--- src/rtl/fifo_rd_fwft_pkg.sv ---
// fifo_rd_fwft shared constants and helpers
// prefetch buffer sizing and mod-3 index arithmetic
package fifo_rd_fwft_pkg;

  localparam int BUF_DEPTH = 3;
  localparam int CNT_W     = 2;
  localparam int IDX_W     = 2;

  typedef logic [CNT_W-1:0] cnt_t;
  typedef logic [IDX_W-1:0] idx_t;

  function automatic idx_t inc3(input idx_t i);
    return (i == idx_t'(BUF_DEPTH - 1)) ? '0 : i + idx_t'(1);
  endfunction

endpackage

--- src/rtl/fifo_rd_fwft_if.sv ---
// fifo_rd_fwft bus: native read side plus stream side
// master = the FWFT stage, slave = pointer block / consumer
interface fifo_rd_fwft_if #(
  parameter int D_SIZE = 8
);
  import fifo_rd_fwft_pkg::*;

  logic              empty;
  logic [D_SIZE-1:0] rd_data;
  logic              r_inc;
  logic [D_SIZE-1:0] m_data;
  logic              m_valid;
  logic              m_ready;
  cnt_t              buf_cnt;

  modport master (
    input  empty,
    input  rd_data,
    input  m_ready,
    output r_inc,
    output m_data,
    output m_valid,
    output buf_cnt
  );

  modport slave (
    output empty,
    output rd_data,
    output m_ready,
    input  r_inc,
    input  m_data,
    input  m_valid,
    input  buf_cnt
  );

endinterface

--- src/rtl/fifo_fwft_buf.sv ---
// fifo_fwft_buf: 3-entry circular prefetch buffer
// write lands at tail, head is always presented
module fifo_fwft_buf
  import fifo_rd_fwft_pkg::*;
#(
  parameter int D_SIZE = 8
) (
  input  logic              clk,
  input  logic              rst_n,
  input  logic              we_i,
  input  logic [D_SIZE-1:0] wdata_i,
  input  logic              pop_i,
  output logic [D_SIZE-1:0] rdata_o,
  output cnt_t              occ_o
);

  logic [D_SIZE-1:0] mem_q [BUF_DEPTH];
  idx_t head_q, head_d;
  idx_t tail_q, tail_d;
  cnt_t occ_q, occ_d;

  // index and occupancy next-state
  always_comb begin
    head_d = head_q;
    tail_d = tail_q;
    occ_d  = occ_q;
    if (pop_i) head_d = inc3(head_q);
    if (we_i)  tail_d = inc3(tail_q);
    unique case (1'b1)
      (we_i && !pop_i): occ_d = occ_q + cnt_t'(1);
      (!we_i && pop_i): occ_d = occ_q - cnt_t'(1);
      default:          occ_d = occ_q;
    endcase
  end

  // bookkeeping registers
  always_ff @(posedge clk or negedge rst_n) begin
    if (!rst_n) begin
      head_q <= '0;
      tail_q <= '0;
      occ_q  <= '0;
    end else begin
      head_q <= head_d;
      tail_q <= tail_d;
      occ_q  <= occ_d;
    end
  end

  // storage; cleared so m_data reads 0 in reset
  always_ff @(posedge clk or negedge rst_n) begin
    if (!rst_n) begin
      for (int i = 0; i < BUF_DEPTH; i++)
        mem_q[i] <= '0;
    end else if (we_i) begin
      mem_q[tail_q] <= wdata_i;
    end
  end

  assign rdata_o = mem_q[head_q];
  assign occ_o   = occ_q;

  a_no_land_full: assert property (
    @(posedge clk) disable iff (!rst_n)
    !(we_i && occ_q == cnt_t'(BUF_DEPTH)));

  a_no_pop_empty: assert property (
    @(posedge clk) disable iff (!rst_n)
    !(pop_i && occ_q == '0));

endmodule

--- src/rtl/fifo_rd_fwft.sv ---
// fifo_rd_fwft: async FIFO read side to FWFT stream
// credit = occ + in-flight; r_inc never sees m_ready
module fifo_rd_fwft
  import fifo_rd_fwft_pkg::*;
#(
  parameter int D_SIZE    = 8,
  parameter int BUF_DEPTH = fifo_rd_fwft_pkg::BUF_DEPTH
) (
  input  logic            r_clk,
  input  logic            r_rstn,
  fifo_rd_fwft_if.master  bus
);

  logic              infl_q, infl_d;
  logic              r_inc;
  logic              pop;
  logic [2:0]        credit;
  cnt_t              occ;
  logic [D_SIZE-1:0] head_data;

  assign credit = {1'b0, occ} + {2'b00, infl_q};
  assign r_inc  = r_rstn && !bus.empty
               && (credit < 3'(BUF_DEPTH));
  assign pop    = (occ != '0) && bus.m_ready;

  // a request issued now lands next cycle
  always_comb begin
    infl_d = r_inc;
  end

  // in-flight flag register
  always_ff @(posedge r_clk or negedge r_rstn) begin
    if (!r_rstn) infl_q <= 1'b0;
    else         infl_q <= infl_d;
  end

  fifo_fwft_buf #(
    .D_SIZE (D_SIZE)
  ) u_buf (
    .clk     (r_clk),
    .rst_n   (r_rstn),
    .we_i    (infl_q),
    .wdata_i (bus.rd_data),
    .pop_i   (pop),
    .rdata_o (head_data),
    .occ_o   (occ)
  );

  assign bus.r_inc   = r_inc;
  assign bus.m_valid = (occ != '0);
  assign bus.m_data  = head_data;
  assign bus.buf_cnt = occ;

  a_credit: assert property (
    @(posedge r_clk) disable iff (!r_rstn)
    credit <= 3'(BUF_DEPTH));

endmodule

--- src/flat_wrapper.sv ---
// flat-port wrapper written by rule: the top's interface ports become plain ports
module fifo_rd_fwft_flat import fifo_rd_fwft_pkg::*;
#(
  parameter int D_SIZE    = 8,
  parameter int BUF_DEPTH = fifo_rd_fwft_pkg::BUF_DEPTH
)
  (r_clk, r_rstn, bus_empty, bus_rd_data, bus_m_ready, bus_r_inc, bus_m_data, bus_m_valid, bus_buf_cnt);
  fifo_rd_fwft_if #(.D_SIZE(D_SIZE)) bus_i ();
  input  logic r_clk;
  input  logic r_rstn;
  input wire logic [$bits(bus_i.empty)-1:0] bus_empty;
  input wire logic [$bits(bus_i.rd_data)-1:0] bus_rd_data;
  input wire logic [$bits(bus_i.m_ready)-1:0] bus_m_ready;
  output wire logic [$bits(bus_i.r_inc)-1:0] bus_r_inc;
  output wire logic [$bits(bus_i.m_data)-1:0] bus_m_data;
  output wire logic [$bits(bus_i.m_valid)-1:0] bus_m_valid;
  output wire logic [$bits(bus_i.buf_cnt)-1:0] bus_buf_cnt;
  assign bus_i.empty = bus_empty;
  assign bus_i.rd_data = bus_rd_data;
  assign bus_i.m_ready = bus_m_ready;
  assign bus_r_inc = bus_i.r_inc;
  assign bus_m_data = bus_i.m_data;
  assign bus_m_valid = bus_i.m_valid;
  assign bus_buf_cnt = bus_i.buf_cnt;
  fifo_rd_fwft #(.D_SIZE(D_SIZE), .BUF_DEPTH(BUF_DEPTH)) u_core (.r_clk(r_clk), .r_rstn(r_rstn), .bus(bus_i));
endmodule
--- config.mk ---
export PLATFORM = ihp-sg13g2
export DESIGN_NAME = fifo_rd_fwft_flat
export DESIGN_NICKNAME = d
export VERILOG_FILES = /design/src/rtl/fifo_rd_fwft_pkg.sv /design/src/rtl/fifo_rd_fwft_if.sv /design/src/rtl/fifo_fwft_buf.sv /design/src/rtl/fifo_rd_fwft.sv /design/src/flat_wrapper.sv
export SDC_FILE = /design/constraint.sdc
export NUM_CORES = 1
export LEC_CHECK = 0
export ABC_AREA = 1
export BUFFER_PORTS_ARGS = -buffer_cell sg13g2_buf_2
export CAP_MARGIN = 20
export CORE_UTILIZATION = 40
export DETAILED_ROUTE_END_ITERATION = 8
export PLACE_DENSITY = 0.69
export SYNTH_ARGS = -nofsm -noshare
export SYNTH_HDL_FRONTEND = slang
export SYNTH_SLANG_ARGS = --single-unit
--- constraint.sdc ---
create_clock -name r_clk -period 0.8 [get_ports r_clk]
set_input_delay 0.16 -clock r_clk [delete_from_list [all_inputs] [get_ports r_clk]]
set_output_delay 0.16 -clock r_clk [all_outputs]
set_load 0.05 [all_outputs]
Word-level counts from Yosys, hierarchy flattened
Cells that the tools add are included.
{"block": "totals", "reg_bits": 31, "latchBits": 0, "mem_bits_rw": 0, "romBits": 0, "in_bits": 12, "output_inout_bits": 12, "word_cells": 40, "n_memories": 0}
{"block": "op_classes", "add_sub_neg": 5, "multipliers": 0, "n_div": 0, "magnitude_cmp": 4, "eq_ne": 2, "n_shift": 0, "mux": 9, "n_bitwise": 2, "reduce_logical": 11}
{"op": "24-bit bitwise mux", "count": 1}
{"op": "8-bit 2-to-1 mux", "count": 3}
{"op": "8-bit binary-select mux with 2-bit select", "count": 1}
{"op": "8-bit demux with 2-bit select", "count": 1}
{"op": "2-bit by 1-bit adder with 2-bit output, second input constant", "count": 3}
{"op": "3-bit greater-or-equal comparator, second input constant", "count": 2}
{"op": "1-bit logical AND", "count": 6}
{"op": "2-bit inverter with 3-bit output", "count": 2}
{"op": "2-bit == test, second input constant", "count": 2}
{"op": "2-bit 2-to-1 mux", "count": 2}
{"op": "2-bit case mux with 2 select lines", "count": 1}
{"op": "2-bit nonzero test", "count": 2}
{"op": "2-bit by 1-bit adder with 3-bit output", "count": 1}
{"op": "1-bit logical NOT", "count": 3}
{"op": "3-bit by 1-bit less-than comparator with 1-bit output, second input constant", "count": 1}
{"op": "3-bit by 2-bit less-than comparator with 1-bit output, second input constant", "count": 1}
{"op": "2-bit by 1-bit subtractor with 2-bit output, second input constant", "count": 1}

Depth between registers and ports, before layout
Gate-level depths: netlist of run 1.
{"block": "logic_depth", "ltp_word": 6, "ltp_mapped": 7, "ltp_nobuf": 7}

Hierarchy
Synthesis of run 1 repeated with hierarchy kept, for this count alone.
{"block": "hier_totals", "hier_cells": 164, "area_unflattened_um2": 2676.2}
{"mod": "fifo_fwft_buf", "instances": 1, "cells_per_inst": 154, "area_per_inst_um2": 2534.7, "seq_area_each_um2": 1469.7}
{"mod": "fifo_rd_fwft", "instances": 1, "cells_per_inst": 10, "area_per_inst_um2": 141.5, "seq_area_each_um2": 49.0}

Worst setup path after synthesis of run 1
OpenSTA, ideal clock, no wires.
{"block": "synth_path", "kind": "reg-to-reg", "startpoint": "register u_core.u_buf.occ_q[1] (netlist: u_core.u_buf.occ_o[1])", "endpoint": "register u_core.infl_q", "setup_ns": 0.256, "arrival_ns": 0.838, "required_ns": 0.544, "setup_slack_ns": -0.294, "path_stages_with_launch": 4, "path_buffers": 0, "synth_period_minus_slack_ns": 1.094, "cell_sequence": "dfrbpq_1 nand2_1 nand3b_1 a21oi_1"}
{"block": "synth_via", "elab_chain_cells": 3}
{"item": "from (decl)", "line": "fifo_fwft_buf.sv:20", "source": "cnt_t occ_q, occ_d;"}
{"item": "from (signal assigned)", "line": "fifo_fwft_buf.sv:41", "source": "occ_q <= '0;"}
{"item": "from (signal assigned)", "line": "fifo_fwft_buf.sv:45", "source": "occ_q <= occ_d;"}
{"item": "2-bit by 1-bit adder with 3-bit output", "line": "fifo_rd_fwft.sv:21", "source": "assign credit = {1'b0, occ} + {2'b00, infl_q};"}
{"item": "3-bit by 2-bit less-than comparator with 1-bit output", "line": "fifo_rd_fwft.sv:23", "source": "&& (credit < 3'(BUF_DEPTH));"}
{"item": "1-bit logical AND", "line": "fifo_rd_fwft.sv:23"}
{"item": "net bus_r_inc", "line": "flat_wrapper.sv:14", "source": "output wire logic [$bits(bus_i.r_inc)-1:0] bus_r_inc;"}
{"item": "to (signal assigned)", "line": "fifo_rd_fwft.sv:34", "source": "else infl_q <= infl_d;"}
{"item": "to (decl)", "line": "fifo_rd_fwft.sv:14", "source": "logic infl_q, infl_d;"}
The timed path passes the listed nets, and every way through them passes these cells.
A chain may end at the register's enable or synchronous reset.

Worst setup path in the final report of run 1
{"block": "layout_path", "startpoint": "register u_core.u_buf.head_q[1]", "endpoint": "output port bus_m_data[2]"}
{"block": "layout_via", "elab_chain_cells": 4}
{"item": "from (decl)", "line": "fifo_fwft_buf.sv:18", "source": "idx_t head_q, head_d;"}
{"item": "from (signal assigned)", "line": "fifo_fwft_buf.sv:39", "source": "head_q <= '0;"}
{"item": "from (signal assigned)", "line": "fifo_fwft_buf.sv:43", "source": "head_q <= head_d;"}
{"item": "2-bit inverter with 3-bit output (implied by the code)", "line": "fifo_fwft_buf.sv:59", "source": "assign rdata_o = mem_q[head_q];"}
{"item": "8-bit binary-select mux with 2-bit select", "line": "fifo_fwft_buf.sv:59"}
{"item": "8-bit 2-to-1 mux (implied by the code) (2 in a row)", "line": "fifo_fwft_buf.sv:59"}
{"item": "to (decl)", "line": "flat_wrapper.sv:15", "source": "output wire logic [$bits(bus_i.m_data)-1:0] bus_m_data;"}
No other way between the ends. The select of a mux whose other input is x is not followed.

==> impl_metrics.tcl, run 1 <==
set metrics [dict create \
    gr-usage-metal2_pct 13.0 \
    nets 239 \
    slowest_delay_ps 200 \
    crit_chain "buf_2 -> nor2_2 -> buf_8 -> nand2_2 -> nand3_1 -> buf_8" \
    finalHoldViolations 0 \
    cts_root_buf "buf_4" \
    cts-hold-fix-buffers 0 \
    cellPowerDensity_nw_per_um2 2100 \
    timing.final.crit_period_ps 1030 \
    status "complete, but fails checks" \
    ys.warnings.count 1 \
    dieWidth_microns 117 \
    drt-vias-per-instance 5.46 \
    drcViolationCount 0 \
    timing.fmax_ghz 0.967 \
    r2r_end "u_core.u_buf.head_q[1]$_DFFE_PN0P_" \
    seq_area_frac_synth_pct 56.9 \
    p_sw_share_pct 31.1 \
    hp-class "input port to register" \
    synth.distinct_cells 18 \
    rsz0062_at_grt "true" \
    irDropWorstVdd_mv 18.8 \
    seqPwrFrac_pct 45.8 \
    clock-sinks 31 \
    groute.layer.metal4.usage_pct 0 \
    p_int_mw 5.16 \
    p_sw_mw 2.33 \
    cp-end-kind "output pin" \
    rr_worst_depth 6 \
    power_leakage_nw 208 \
    gr-total-overflow 0 \
    synthTopCellsByCount "nand2_1 (58), dfrbpq_1 (31), o21ai_1 (28)" \
    clkPwrFrac_pct 10.9 \
    area_delta_synth_final_pct 34.1 \
    portBuffers 23 \
    violations "negative setup slack" \
    tap_cells 0 \
    drv_fanout 0 \
    maxCapViolCount 0 \
    clk_latency_ps 220 \
    busiest_layer "Metal2" \
    crit_path_max_fanout 6 \
    utilization_pct 55.5 \
    antenna_found_initial 0 \
    cts_buffers 9 \
    vias 1251 \
    tightest_slew_ps 145 \
    relSlewSlack_pct 94.2 \
    finalSetupViolCount 10 \
    coreArea_sq_um 6440 \
    crit_path_end "bus_m_data[2]" \
    setup.worst_path.start "u_core.u_buf.head_q[1]$_DFFE_PN0P_" \
    finClkSkew_ps 5.08 \
    synth.largest_area_cell "dfrbpq_1" \
    htreeDepth 3 \
    grt_pass1_wl_mm 7.68 \
    crit_arrival_ps 870 \
    grt_pass1_vias 1310 \
    ys.flop_type "dfrbpq_1" \
    required_ps 640 \
    wl_per_cell_microns 21.1 \
    clkTransAtPathRegs_ps 40 \
    clockBufferDepth 2 \
    crit_slowest_cell "dfrbpq_2" \
    synth.area.top_cells "dfrbpq_1 (57%), nand2_1 (16%), o21ai_1 (9.5%)" \
    fp.dieArea_sq_um 13600 \
    dp_hpwl_mm 3.46 \
    r2r_setup_slack_ps 10 \
    ant_nets 0 \
    wl_mm 4.84 \
    syn_avg_cell_area_sq_um 16.3 \
    hold_ws_ps 153 \
    cts_tree "done" \
    grt_use_total_pct 5.04 \
    combPwrFrac_pct 43.3 \
    yosysMostFrequentCell "nand2_1" \
    grt_max_degree 9 \
    synth_top_area_share_pct 56.9 \
    critPathKind "register to output pin" \
    first_pass_iters 4 \
    use_metal3_pct 7.82 \
    finalMaxSlewViolations 0 \
    drtIter0Drc 56 \
    initial_utilization_pct 41.4 \
    r2r-start "u_core.u_buf.occ_o[0]$_DFFE_PN0P_" \
    place_congestion 0.489 \
    synth-seq-cells 31 \
    finalPower_mw 7.50 \
    period_share_pct 129 \
    cp-start-kind "register" \
    ios 24 \
    crit_top_cell "buf_8" \
    syn-num-nets 176 \
    syn_inst 164 \
    rows 21 \
    netlist_area_sq_um 2670 \
    setup_ws_ps -235 \
    diodes 0 \
    drive_above_1_share_pct 37.1 \
    die_h_microns 117 \
]
[power by group through the flow]
stage | Combinational (mW) | Clock, mW | Sequential, mW
floorplan | 1.50 | 0 | 3.44
global placement | 2.23 | 0 | 3.42
detailed placement | 2.27 | 0 | 3.43
CTS | 2.78 | 0.839 | 3.40
global route | 3.47 | 0.910 | 3.49
finish | 3.24 | 0.820 | 3.43
[cell usage in the layout, fill, tap and decap left out]
cell      instances
a21oi_1           1
a21oi_2           1
buf_1            16
buf_2            21
buf_4            14
buf_8            19
dfrbpq_1         25
dfrbpq_2          6
inv_1            11
inv_2             3
inv_4             2
inv_8             1
nand2_1          46
nand2_2          13
nand3_1          13
nand3b_1          1
nand4_1           1
nor2_1            1
nor2_2            4
nor2b_1           1
nor2b_2           1
o21ai_1          28
[layout make-up]
class / count / area [sq um]
multi-input combinational: 111 / 967
fill: 354 / 2860
clock buffer: 12 / 152
inverter: 16 / 116
timing repair buffer: 58 / 806
sequential: 31 / 1530
clock inverter: 1 / 5.44
[timing repair]
action	4_1_cts	5_1_grt
cloned	0	0
gates resized for setup	26	28
endpoints found under the setup margin	11	28
pin swaps	2	5
setup buffers	11	4
[sequential cells by signal, summed over array words and instances, names as in the netlist]
name	cells
u_core.u_buf.tail_q	2
u_core.u_buf.mem_q	24
u_core.u_buf.occ_o	2
u_core.u_buf.head_q	2
u_core.infl_q	1
[stage by stage]
step	instance area [sq um]	setup TNS, ps	instances	setup slack [ps]
floorplan	2700	-172	164	-19.2
global placement	3040	-41.1	207	-14.1
detailed placement	3040	-177	207	-33.6
CTS	3420	-2130	231	-241
global route	3580	-2710	229	-305
finish	3580	-2030	229	-235
[kinds of logic after synthesis]
family / Yosys count / synth area share [%]
AO/OA/AOI/OAI: 30 / 10.2
buffers and inverters: 22 / 8.64
flip-flops: 31 / 56.9
AND/OR/NAND/NOR: 81 / 24.2
[critical path: cells and delay by family, from the launching register on]
family                 cells  cell delay, ps
buffers and inverters      3             280
AND/OR/NAND/NOR            3             170
flip-flops                 1             200
[per-layer routing]
| metal | vias up | share of wire [%] | wire length, microns |
|---|---|---|---|
| Metal5 | - | 0 | 0 |
| Metal4 | 0 | 2.5 | 123 |
| Metal3 | 21 | 40 | 1940 |
| Metal2 | 551 | 57 | 2780 |
| Metal1 | 679 | - | - |
[worst min-delay path by stage]
stage	from	end	cells past startpoint	slack, ps
6_report	bus_rd_data[5]	u_core.u_buf.mem_q[5]$_DFFE_PN0P_	3	150
5_1_grt	bus_rd_data[6]	u_core.u_buf.mem_q[14]$_DFFE_PN0P_	3	140
4_1_cts	bus_rd_data[5]	u_core.u_buf.mem_q[13]$_DFFE_PN0P_	3	150
3_5_place_dp	u_core.u_buf.mem_q[4]$_DFFE_PN0P_	u_core.u_buf.mem_q[4]$_DFFE_PN0P_	2	280
3_3_place_gp	u_core.u_buf.mem_q[3]$_DFFE_PN0P_	u_core.u_buf.mem_q[3]$_DFFE_PN0P_	2	280
2_1_floorplan	r_rstn	u_core.infl_q$_DFF_PN0_	0	260
No activity file was read; power rests on OpenSTA's default activity.
==> run 2: changes to the inputs <==
--- a/config.mk
+++ b/config.mk
@@ -8,9 +8,11 @@
 export ABC_AREA = 1
 export BUFFER_PORTS_ARGS = -buffer_cell sg13g2_buf_2
 export CAP_MARGIN = 20
-export CORE_UTILIZATION = 40
+export CORE_UTILIZATION = 50
 export DETAILED_ROUTE_END_ITERATION = 8
-export PLACE_DENSITY = 0.69
+export GPL_ROUTABILITY_DRIVEN = 0
+export PLACE_DENSITY = 0.82
+export RECOVER_POWER = 100
 export SYNTH_ARGS = -nofsm -noshare
 export SYNTH_HDL_FRONTEND = slang
 export SYNTH_SLANG_ARGS = --single-unit
==> run 2 against run 1 <==
The run still ends with negative setup slack unresolved. Final area is 0.66% higher. Critical path depth unchanged. Sequential power barely moved. Largest power group unchanged.
==> impl_metrics.tcl, run 2 (synthesis results as in run 1) <==
set metrics [dict create \
    initial_utilization_pct 54.1 \
    hp-class "input port to register" \
    grt_use_total_pct 6.61 \
    clk_latency_ps 220 \
    coreArea_sq_um 4930 \
    cts_tree "done" \
    final_cell_mix "nand2_1 (44), o21ai_1 (28), buf_1 (27)" \
    clkTransAtPathRegs_ps 40 \
    top_register "u_core.u_buf.mem_q" \
    cp-start-kind "register" \
    wl_mm 5.80 \
    antenna_found_initial 0 \
    cts_buffers 9 \
    crit_path_max_fanout 3 \
    die_h_microns 108 \
    p_int_mw 5.19 \
    ios 24 \
    grt_pass1_vias 1405 \
    rows 18 \
    seqPwrFrac_pct 44.8 \
    wl_per_cell_microns 24.5 \
    p_sw_share_pct 32.3 \
    worst-path-buf-inv 3 \
    route.metal4.wl_microns 458 \
    finalPower_mw 7.66 \
    htreeDepth 3 \
    rsz0062_at_grt "true" \
    gr-total-overflow 0 \
    finalHoldViolations 0 \
    irDropWorstVdd_mv 12.3 \
    fillers 217 \
    drive_above_1_share_pct 34.2 \
    first_pass_iters 4 \
    setup_tns_ps -2790 \
    area_delta_synth_final_pct 35.0 \
    p_sw_mw 2.47 \
    crit_slowest_cell "dfrbpq_2" \
    grt_pass1_wl_mm 8.45 \
    nets 244 \
    timing.final.crit_period_ps 1100 \
    cts_root_buf "buf_4" \
    cellPowerDensity_nw_per_um2 2130 \
    dpl.cell_count 209 \
    largest_reg_flops 24 \
    finalSetupViolCount 18 \
    dp_hpwl_mm 3.72 \
    maxCapViolCount 0 \
    instances_no_fill 237 \
    required_ps 640 \
    cp_top_family "buffers and inverters" \
    power_leakage_nw 116 \
    status "complete, but fails checks" \
    grt_max_degree 9 \
    portBuffers 23 \
    finalMaxSlewViolations 0 \
    ant_nets 0 \
    slowest_delay_ps 210 \
    cts-hold-fix-buffers 0 \
    setup_ws_ps -299 \
    dieWidth_microns 108 \
    clock-sinks 31 \
    drcViolationCount 0 \
    finClkSkew_ps 5.78 \
    diodes 0 \
    cp-end-kind "output pin" \
    drv_fanout 0 \
    crit_arrival_ps 940 \
    timing.fmax_ghz 0.910 \
    clkPwrFrac_pct 11.6 \
    fp.dieArea_sq_um 11700 \
    clockBufferDepth 2 \
    period_share_pct 137 \
    drtIter0Drc 132 \
    vias 1382 \
    drt-vias-per-instance 5.83 \
    final_common_cell "nand2_1" \
    combPwrFrac_pct 43.6 \
    tap_cells 0 \
    crit_chain "buf_1 -> nor2_2 -> buf_2 -> nand2_2 -> nand3_1 -> buf_8" \
    hold_ws_ps 150 \
    critPathKind "register to output pin" \
    relSlewSlack_pct 90.5 \
    metal3_length_mm 2.12 \
    tightest_slew_ps 238 \
    utilization_pct 73.0 \
    wl_metal2_mm 3.21 \
    violations "negative setup slack" \
]
run 2: changes by cell type in the layout (fill, tap and decap cells not counted), moves of 2 or more:
| cell | before | now |
|---|---|---|
| buf_4 | 14 | 11 |
| nand2_2 | 13 | 15 |
| nand2_1 | 46 | 44 |
| buf_8 | 19 | 16 |
| buf_1 | 16 | 27 |
| buf_2 | 21 | 23 |
run 2: tightest hold or removal path: cells and delay by family:
family	cells	cell delay [ps]
AO/OA/AOI/OAI	1	70
buffers and inverters	2	110
run 2: what timing repair did:
| action | 4_1_cts | 5_1_grt |
|---|---|---|
| setup buffers | 5 | 8 |
| setup endpoints to repair | 13 | 34 |
| gates cloned | 0 | 0 |
| pin swaps | 1 | 6 |
| resized for setup | 27 | 36 |
run 2: power by group through the flow:
stage	clock, mW	combinational, mW	sequential, mW
2_1_floorplan	0	1.50	3.44
3_3_place_gp	0	2.19	3.39
3_5_place_dp	0	2.26	3.43
4_1_cts	0.893	2.75	3.40
5_1_grt	0.984	3.56	3.49
6_report	0.889	3.34	3.43
run 2: cell type report:
type / instances / area, sq um / area share [%]
repair buffers: 63 / 813 / 22.6
flip-flops and latches: 31 / 1530 / 42.4
inverters: 16 / 111 / 3.07
clock buffers: 15 / 174 / 4.84
clock inverters: 1 / 5.44 / 0.151
multi-input cells: 111 / 969 / 26.9
run 2: metal layers:
layer   track usage (%)  vias up  share of wire [%]
Metal1                -      696                  -
Metal2             17.5      629                 55
Metal3             9.92       55                 37
Metal4                0        2                7.9
Metal5                0        -               0.21
run 2: through the flow:
| stage | instance area (sq um) | worst slack (ps) |
|---|---|---|
| 5_1_grt | 3600 | -351 |
| 3_5_place_dp | 3010 | -91.6 |
| 2_1_floorplan | 2700 | -19.2 |
| 4_1_cts | 3380 | -256 |
| 3_3_place_gp | 3000 | -16.8 |
| 6_report | 3600 | -299 |
run 2: final timing paths:
check                                                   start                            endpoint  slack, ps  cells after the start
hold reg to reg             u_core.u_buf.mem_q[2]$_DFFE_PN0P_   u_core.u_buf.mem_q[2]$_DFFE_PN0P_        290                      2
max in group asynchronous                              r_rstn   u_core.u_buf.mem_q[6]$_DFFE_PN0P_          0                      4
setup reg to reg            u_core.u_buf.occ_o[0]$_DFFE_PN0P_   u_core.u_buf.occ_o[0]$_DFFE_PN0P_       -110                     10
min in group asynchronous                              r_rstn  u_core.u_buf.mem_q[18]$_DFFE_PN0P_        390                      2
setup / recovery           u_core.u_buf.head_q[1]$_DFFE_PN0P_                       bus_m_data[3]       -300                      6
hold / removal                                 bus_rd_data[2]  u_core.u_buf.mem_q[18]$_DFFE_PN0P_        150                      3
==> run 3: changes to the inputs <==
--- a/config.mk
+++ b/config.mk
@@ -5,13 +5,12 @@
 export SDC_FILE = /design/constraint.sdc
 export NUM_CORES = 1
 export LEC_CHECK = 0
-export ABC_AREA = 1
 export BUFFER_PORTS_ARGS = -buffer_cell sg13g2_buf_2
 export CAP_MARGIN = 20
 export CORE_UTILIZATION = 50
 export DETAILED_ROUTE_END_ITERATION = 8
 export GPL_ROUTABILITY_DRIVEN = 0
-export PLACE_DENSITY = 0.82
+export PLACE_DENSITY = 0.83
 export RECOVER_POWER = 100
 export SYNTH_ARGS = -nofsm -noshare
 export SYNTH_HDL_FRONTEND = slang
==> run 3 against run 2 <==
The flow still finishes with violations (negative setup slack). Critical path type unchanged. Highest routed layer is now Metal4. Clock power grew 0.9%. Critical path depth down 1. Sequential cell count stayed put. First-iteration DRC count fell by 51%. Combinational power is 17% lower. Sequential share of layout area up 0.75 points. Synthesized area fell by 3.9%. Wire length is 9.8% lower. Non-clock buffer count is 7 lower.
==> impl_metrics.tcl, run 3 <==
set metrics [dict create \
    ant_nets 0 \
    dieWidth_microns 107 \
    nets 194 \
    portBuffers 23 \
    finClkSkew_ps 9.06 \
    cts_root_buf "buf_4" \
    gr-total-overflow 0 \
    wl_per_cell_microns 28.0 \
    syn-num-nets 132 \
    tap_cells 0 \
    largest_reg_flops 24 \
    crit_arrival_ps 950 \
    period_share_pct 139 \
    synth-xor-area-share_pct 0.567 \
    seq_area_frac_synth_pct 59.3 \
    drive_above_1_share_pct 36.9 \
    synth.largest_area_cell "dfrbpq_1" \
    drcViolationCount 0 \
    cellPowerDensity_nw_per_um2 1990 \
    synth.area.top_cells "dfrbpq_1 (59%), mux2_1 (18%), o21ai_1 (4.6%)" \
    clockBufferDepth 2 \
    utilization_pct 73.0 \
    crit_slowest_cell "dfrbpq_1" \
    synth.distinct_cells 21 \
    cp_top_family "buffers and inverters" \
    ys.warnings.count 1 \
    netlist_area_sq_um 2560 \
    irDropWorstVdd_mv 19.5 \
    finalHoldViolations 0 \
    relSlewSlack_pct 91.7 \
    first_pass_iters 4 \
    setup_ws_ps -312 \
    cts-hold-fix-buffers 0 \
    synth_comb_area_leader "multiplexers" \
    clkTransAtPathRegs_ps 40 \
    ys.flop_type "dfrbpq_1" \
    hold_ws_ps 144 \
    final_cell_mix "dfrbpq_1 (28), mux2_1 (25), buf_4 (21), buf_1 (21), buf_2 (15)" \
    status "complete, but fails checks" \
    dpl.cell_count 162 \
    final_common_cell "dfrbpq_1" \
    cp-end-kind "output pin" \
    cp-start-kind "register" \
    cts_tree "done" \
    antenna_found_initial 0 \
    area_delta_synth_final_pct 37.7 \
    drtIter0Drc 65 \
    ios 24 \
    top_register "u_core.u_buf.mem_q" \
    violations "negative setup slack" \
    required_ps 640 \
    finalSetupViolCount 28 \
    grt_pass1_wl_mm 7.75 \
    dp_hpwl_mm 3.44 \
    clock-sinks 31 \
    crit_path_max_fanout 3 \
    grt_pass1_vias 1192 \
    synthTopCellsByCount "dfrbpq_1 (31), mux2_1 (25), o21ai_1 (13)" \
    drv_fanout 0 \
    hp-class "input port to register" \
    initial_utilization_pct 53.0 \
    synth_mux_area_share_pct 17.7 \
    die_h_microns 107 \
    finalMaxSlewViolations 0 \
    slowest_delay_ps 190 \
    syn_avg_cell_area_sq_um 21.3 \
    fp.dieArea_sq_um 11400 \
    timing.fmax_ghz 0.900 \
    htreeDepth 3 \
    crit_chain "nor2b_2 -> buf_2 -> nand2_2 -> o21ai_1 -> buf_4" \
    vias 1129 \
    synthSimpleGateAreaFrac_pct 11.3 \
    coreArea_sq_um 4830 \
    maxCapViolCount 0 \
    synth-seq-cells 31 \
    power_leakage_nw 118 \
    grt_use_total_pct 6.49 \
    yosysMostFrequentCell "dfrbpq_1" \
    clk_latency_ps 220 \
    rows 18 \
    synth_top_area_share_pct 59.3 \
    syn_inst 120 \
    critPathKind "register to output pin" \
    worst-path-buf-inv 2 \
    synth-compound-area-share_pct 8.29 \
    instances_no_fill 187 \
    diodes 0 \
    rsz0062_at_grt "true" \
    wl_mm 5.23 \
    cts_buffers 9 \
    drt-vias-per-instance 6.04 \
    tightest_slew_ps 209 \
    grt_max_degree 9 \
    timing.final.crit_period_ps 1110 \
]
[run 3: changes by cell type after synthesis, moves of 2 or more]
cell	previous run	this run
nand2b_1	0	5
nor2_2	4	0
o21ai_1	28	13
buf_1	0	2
buf_4	3	1
nand2_1	58	9
a21oi_1	2	9
inv_1	14	2
nor2b_1	1	9
and2_1	0	3
nand3_1	13	1
mux2_1	0	25
[run 3: per-stage QoR]
stage               setup WS, ps  instance area (sq um)  setup TNS [ps]  power, mW
floorplan                   -122                   2570            -929       4.84
global placement           -26.8                   2930            -255       5.43
finish                      -312                   3530           -3240       7.04
global route                -383                   3530           -5110       7.34
CTS                         -288                   3380           -2320       6.87
detailed placement         -84.2                   2930            -514       5.53
[run 3: cell type report]
class,instances,area [sq um]
clock buffers,15,174
clock inverters,1,5.44
fillers,189,1300
inverters,2,12.7
multi-input cells,82,1020
flip-flops and latches,31,1520
repair buffers,56,793
[run 3: worst paths after layout]
path | startpoint | endpoint | slack [ps] | cells after the start
worst max-delay path | u_core.u_buf.head_q[1]$_DFFE_PN0P_ | bus_m_data[3] | -310 | 5
worst min-delay path | bus_rd_data[2] | u_core.u_buf.mem_q[2]$_DFFE_PN0P_ | 140 | 2
worst max register to register | u_core.infl_q$_DFF_PN0_ | u_core.u_buf.mem_q[18]$_DFFE_PN0P_ | -80 | 4
worst min register to register | u_core.u_buf.mem_q[19]$_DFFE_PN0P_ | u_core.u_buf.mem_q[19]$_DFFE_PN0P_ | 320 | 1
max in group asynchronous | r_rstn | u_core.u_buf.mem_q[10]$_DFFE_PN0P_ | 190 | 3
min in group asynchronous | r_rstn | u_core.u_buf.mem_q[11]$_DFFE_PN0P_ | 340 | 2
[run 3: report_power, final]
| group | total (mW) | internal [mW] | switching (mW) |
|---|---|---|---|
| Clock | 0.897 | 0.499 | 0.398 |
| Sequential | 3.36 | 3.05 | 0.308 |
| Combinational | 2.78 | 1.39 | 1.39 |
[run 3: cells by family (layout without fill, tap and decap cells)]
logic type	Yosys count	in the layout
and+or+nand+nor	33	33
DFF	31	31
muxes	25	25
AOI/OAI and AO/OA	23	23
buffers and inverters	7	74
xor gates and xnor gates	1	1
[run 3: what timing repair did]
item | 4_1_cts | 5_1_grt
endpoints found under the hold margin | 0 | 0
pin swaps | 9 | 5
setup buffers | 6 | 4
endpoints found under the setup margin | 18 | 41
gates resized for setup | 36 | 16
[run 3: per-layer routing]
metal | global-route usage, % | wire [microns] | vias up
Metal5 | 0 | 0 | -
Metal4 | 0 | 77 | 0
Metal2 | 18.2 | 3210 | 536
Metal1 | - | - | 565
Metal3 | 8.93 | 1950 | 28
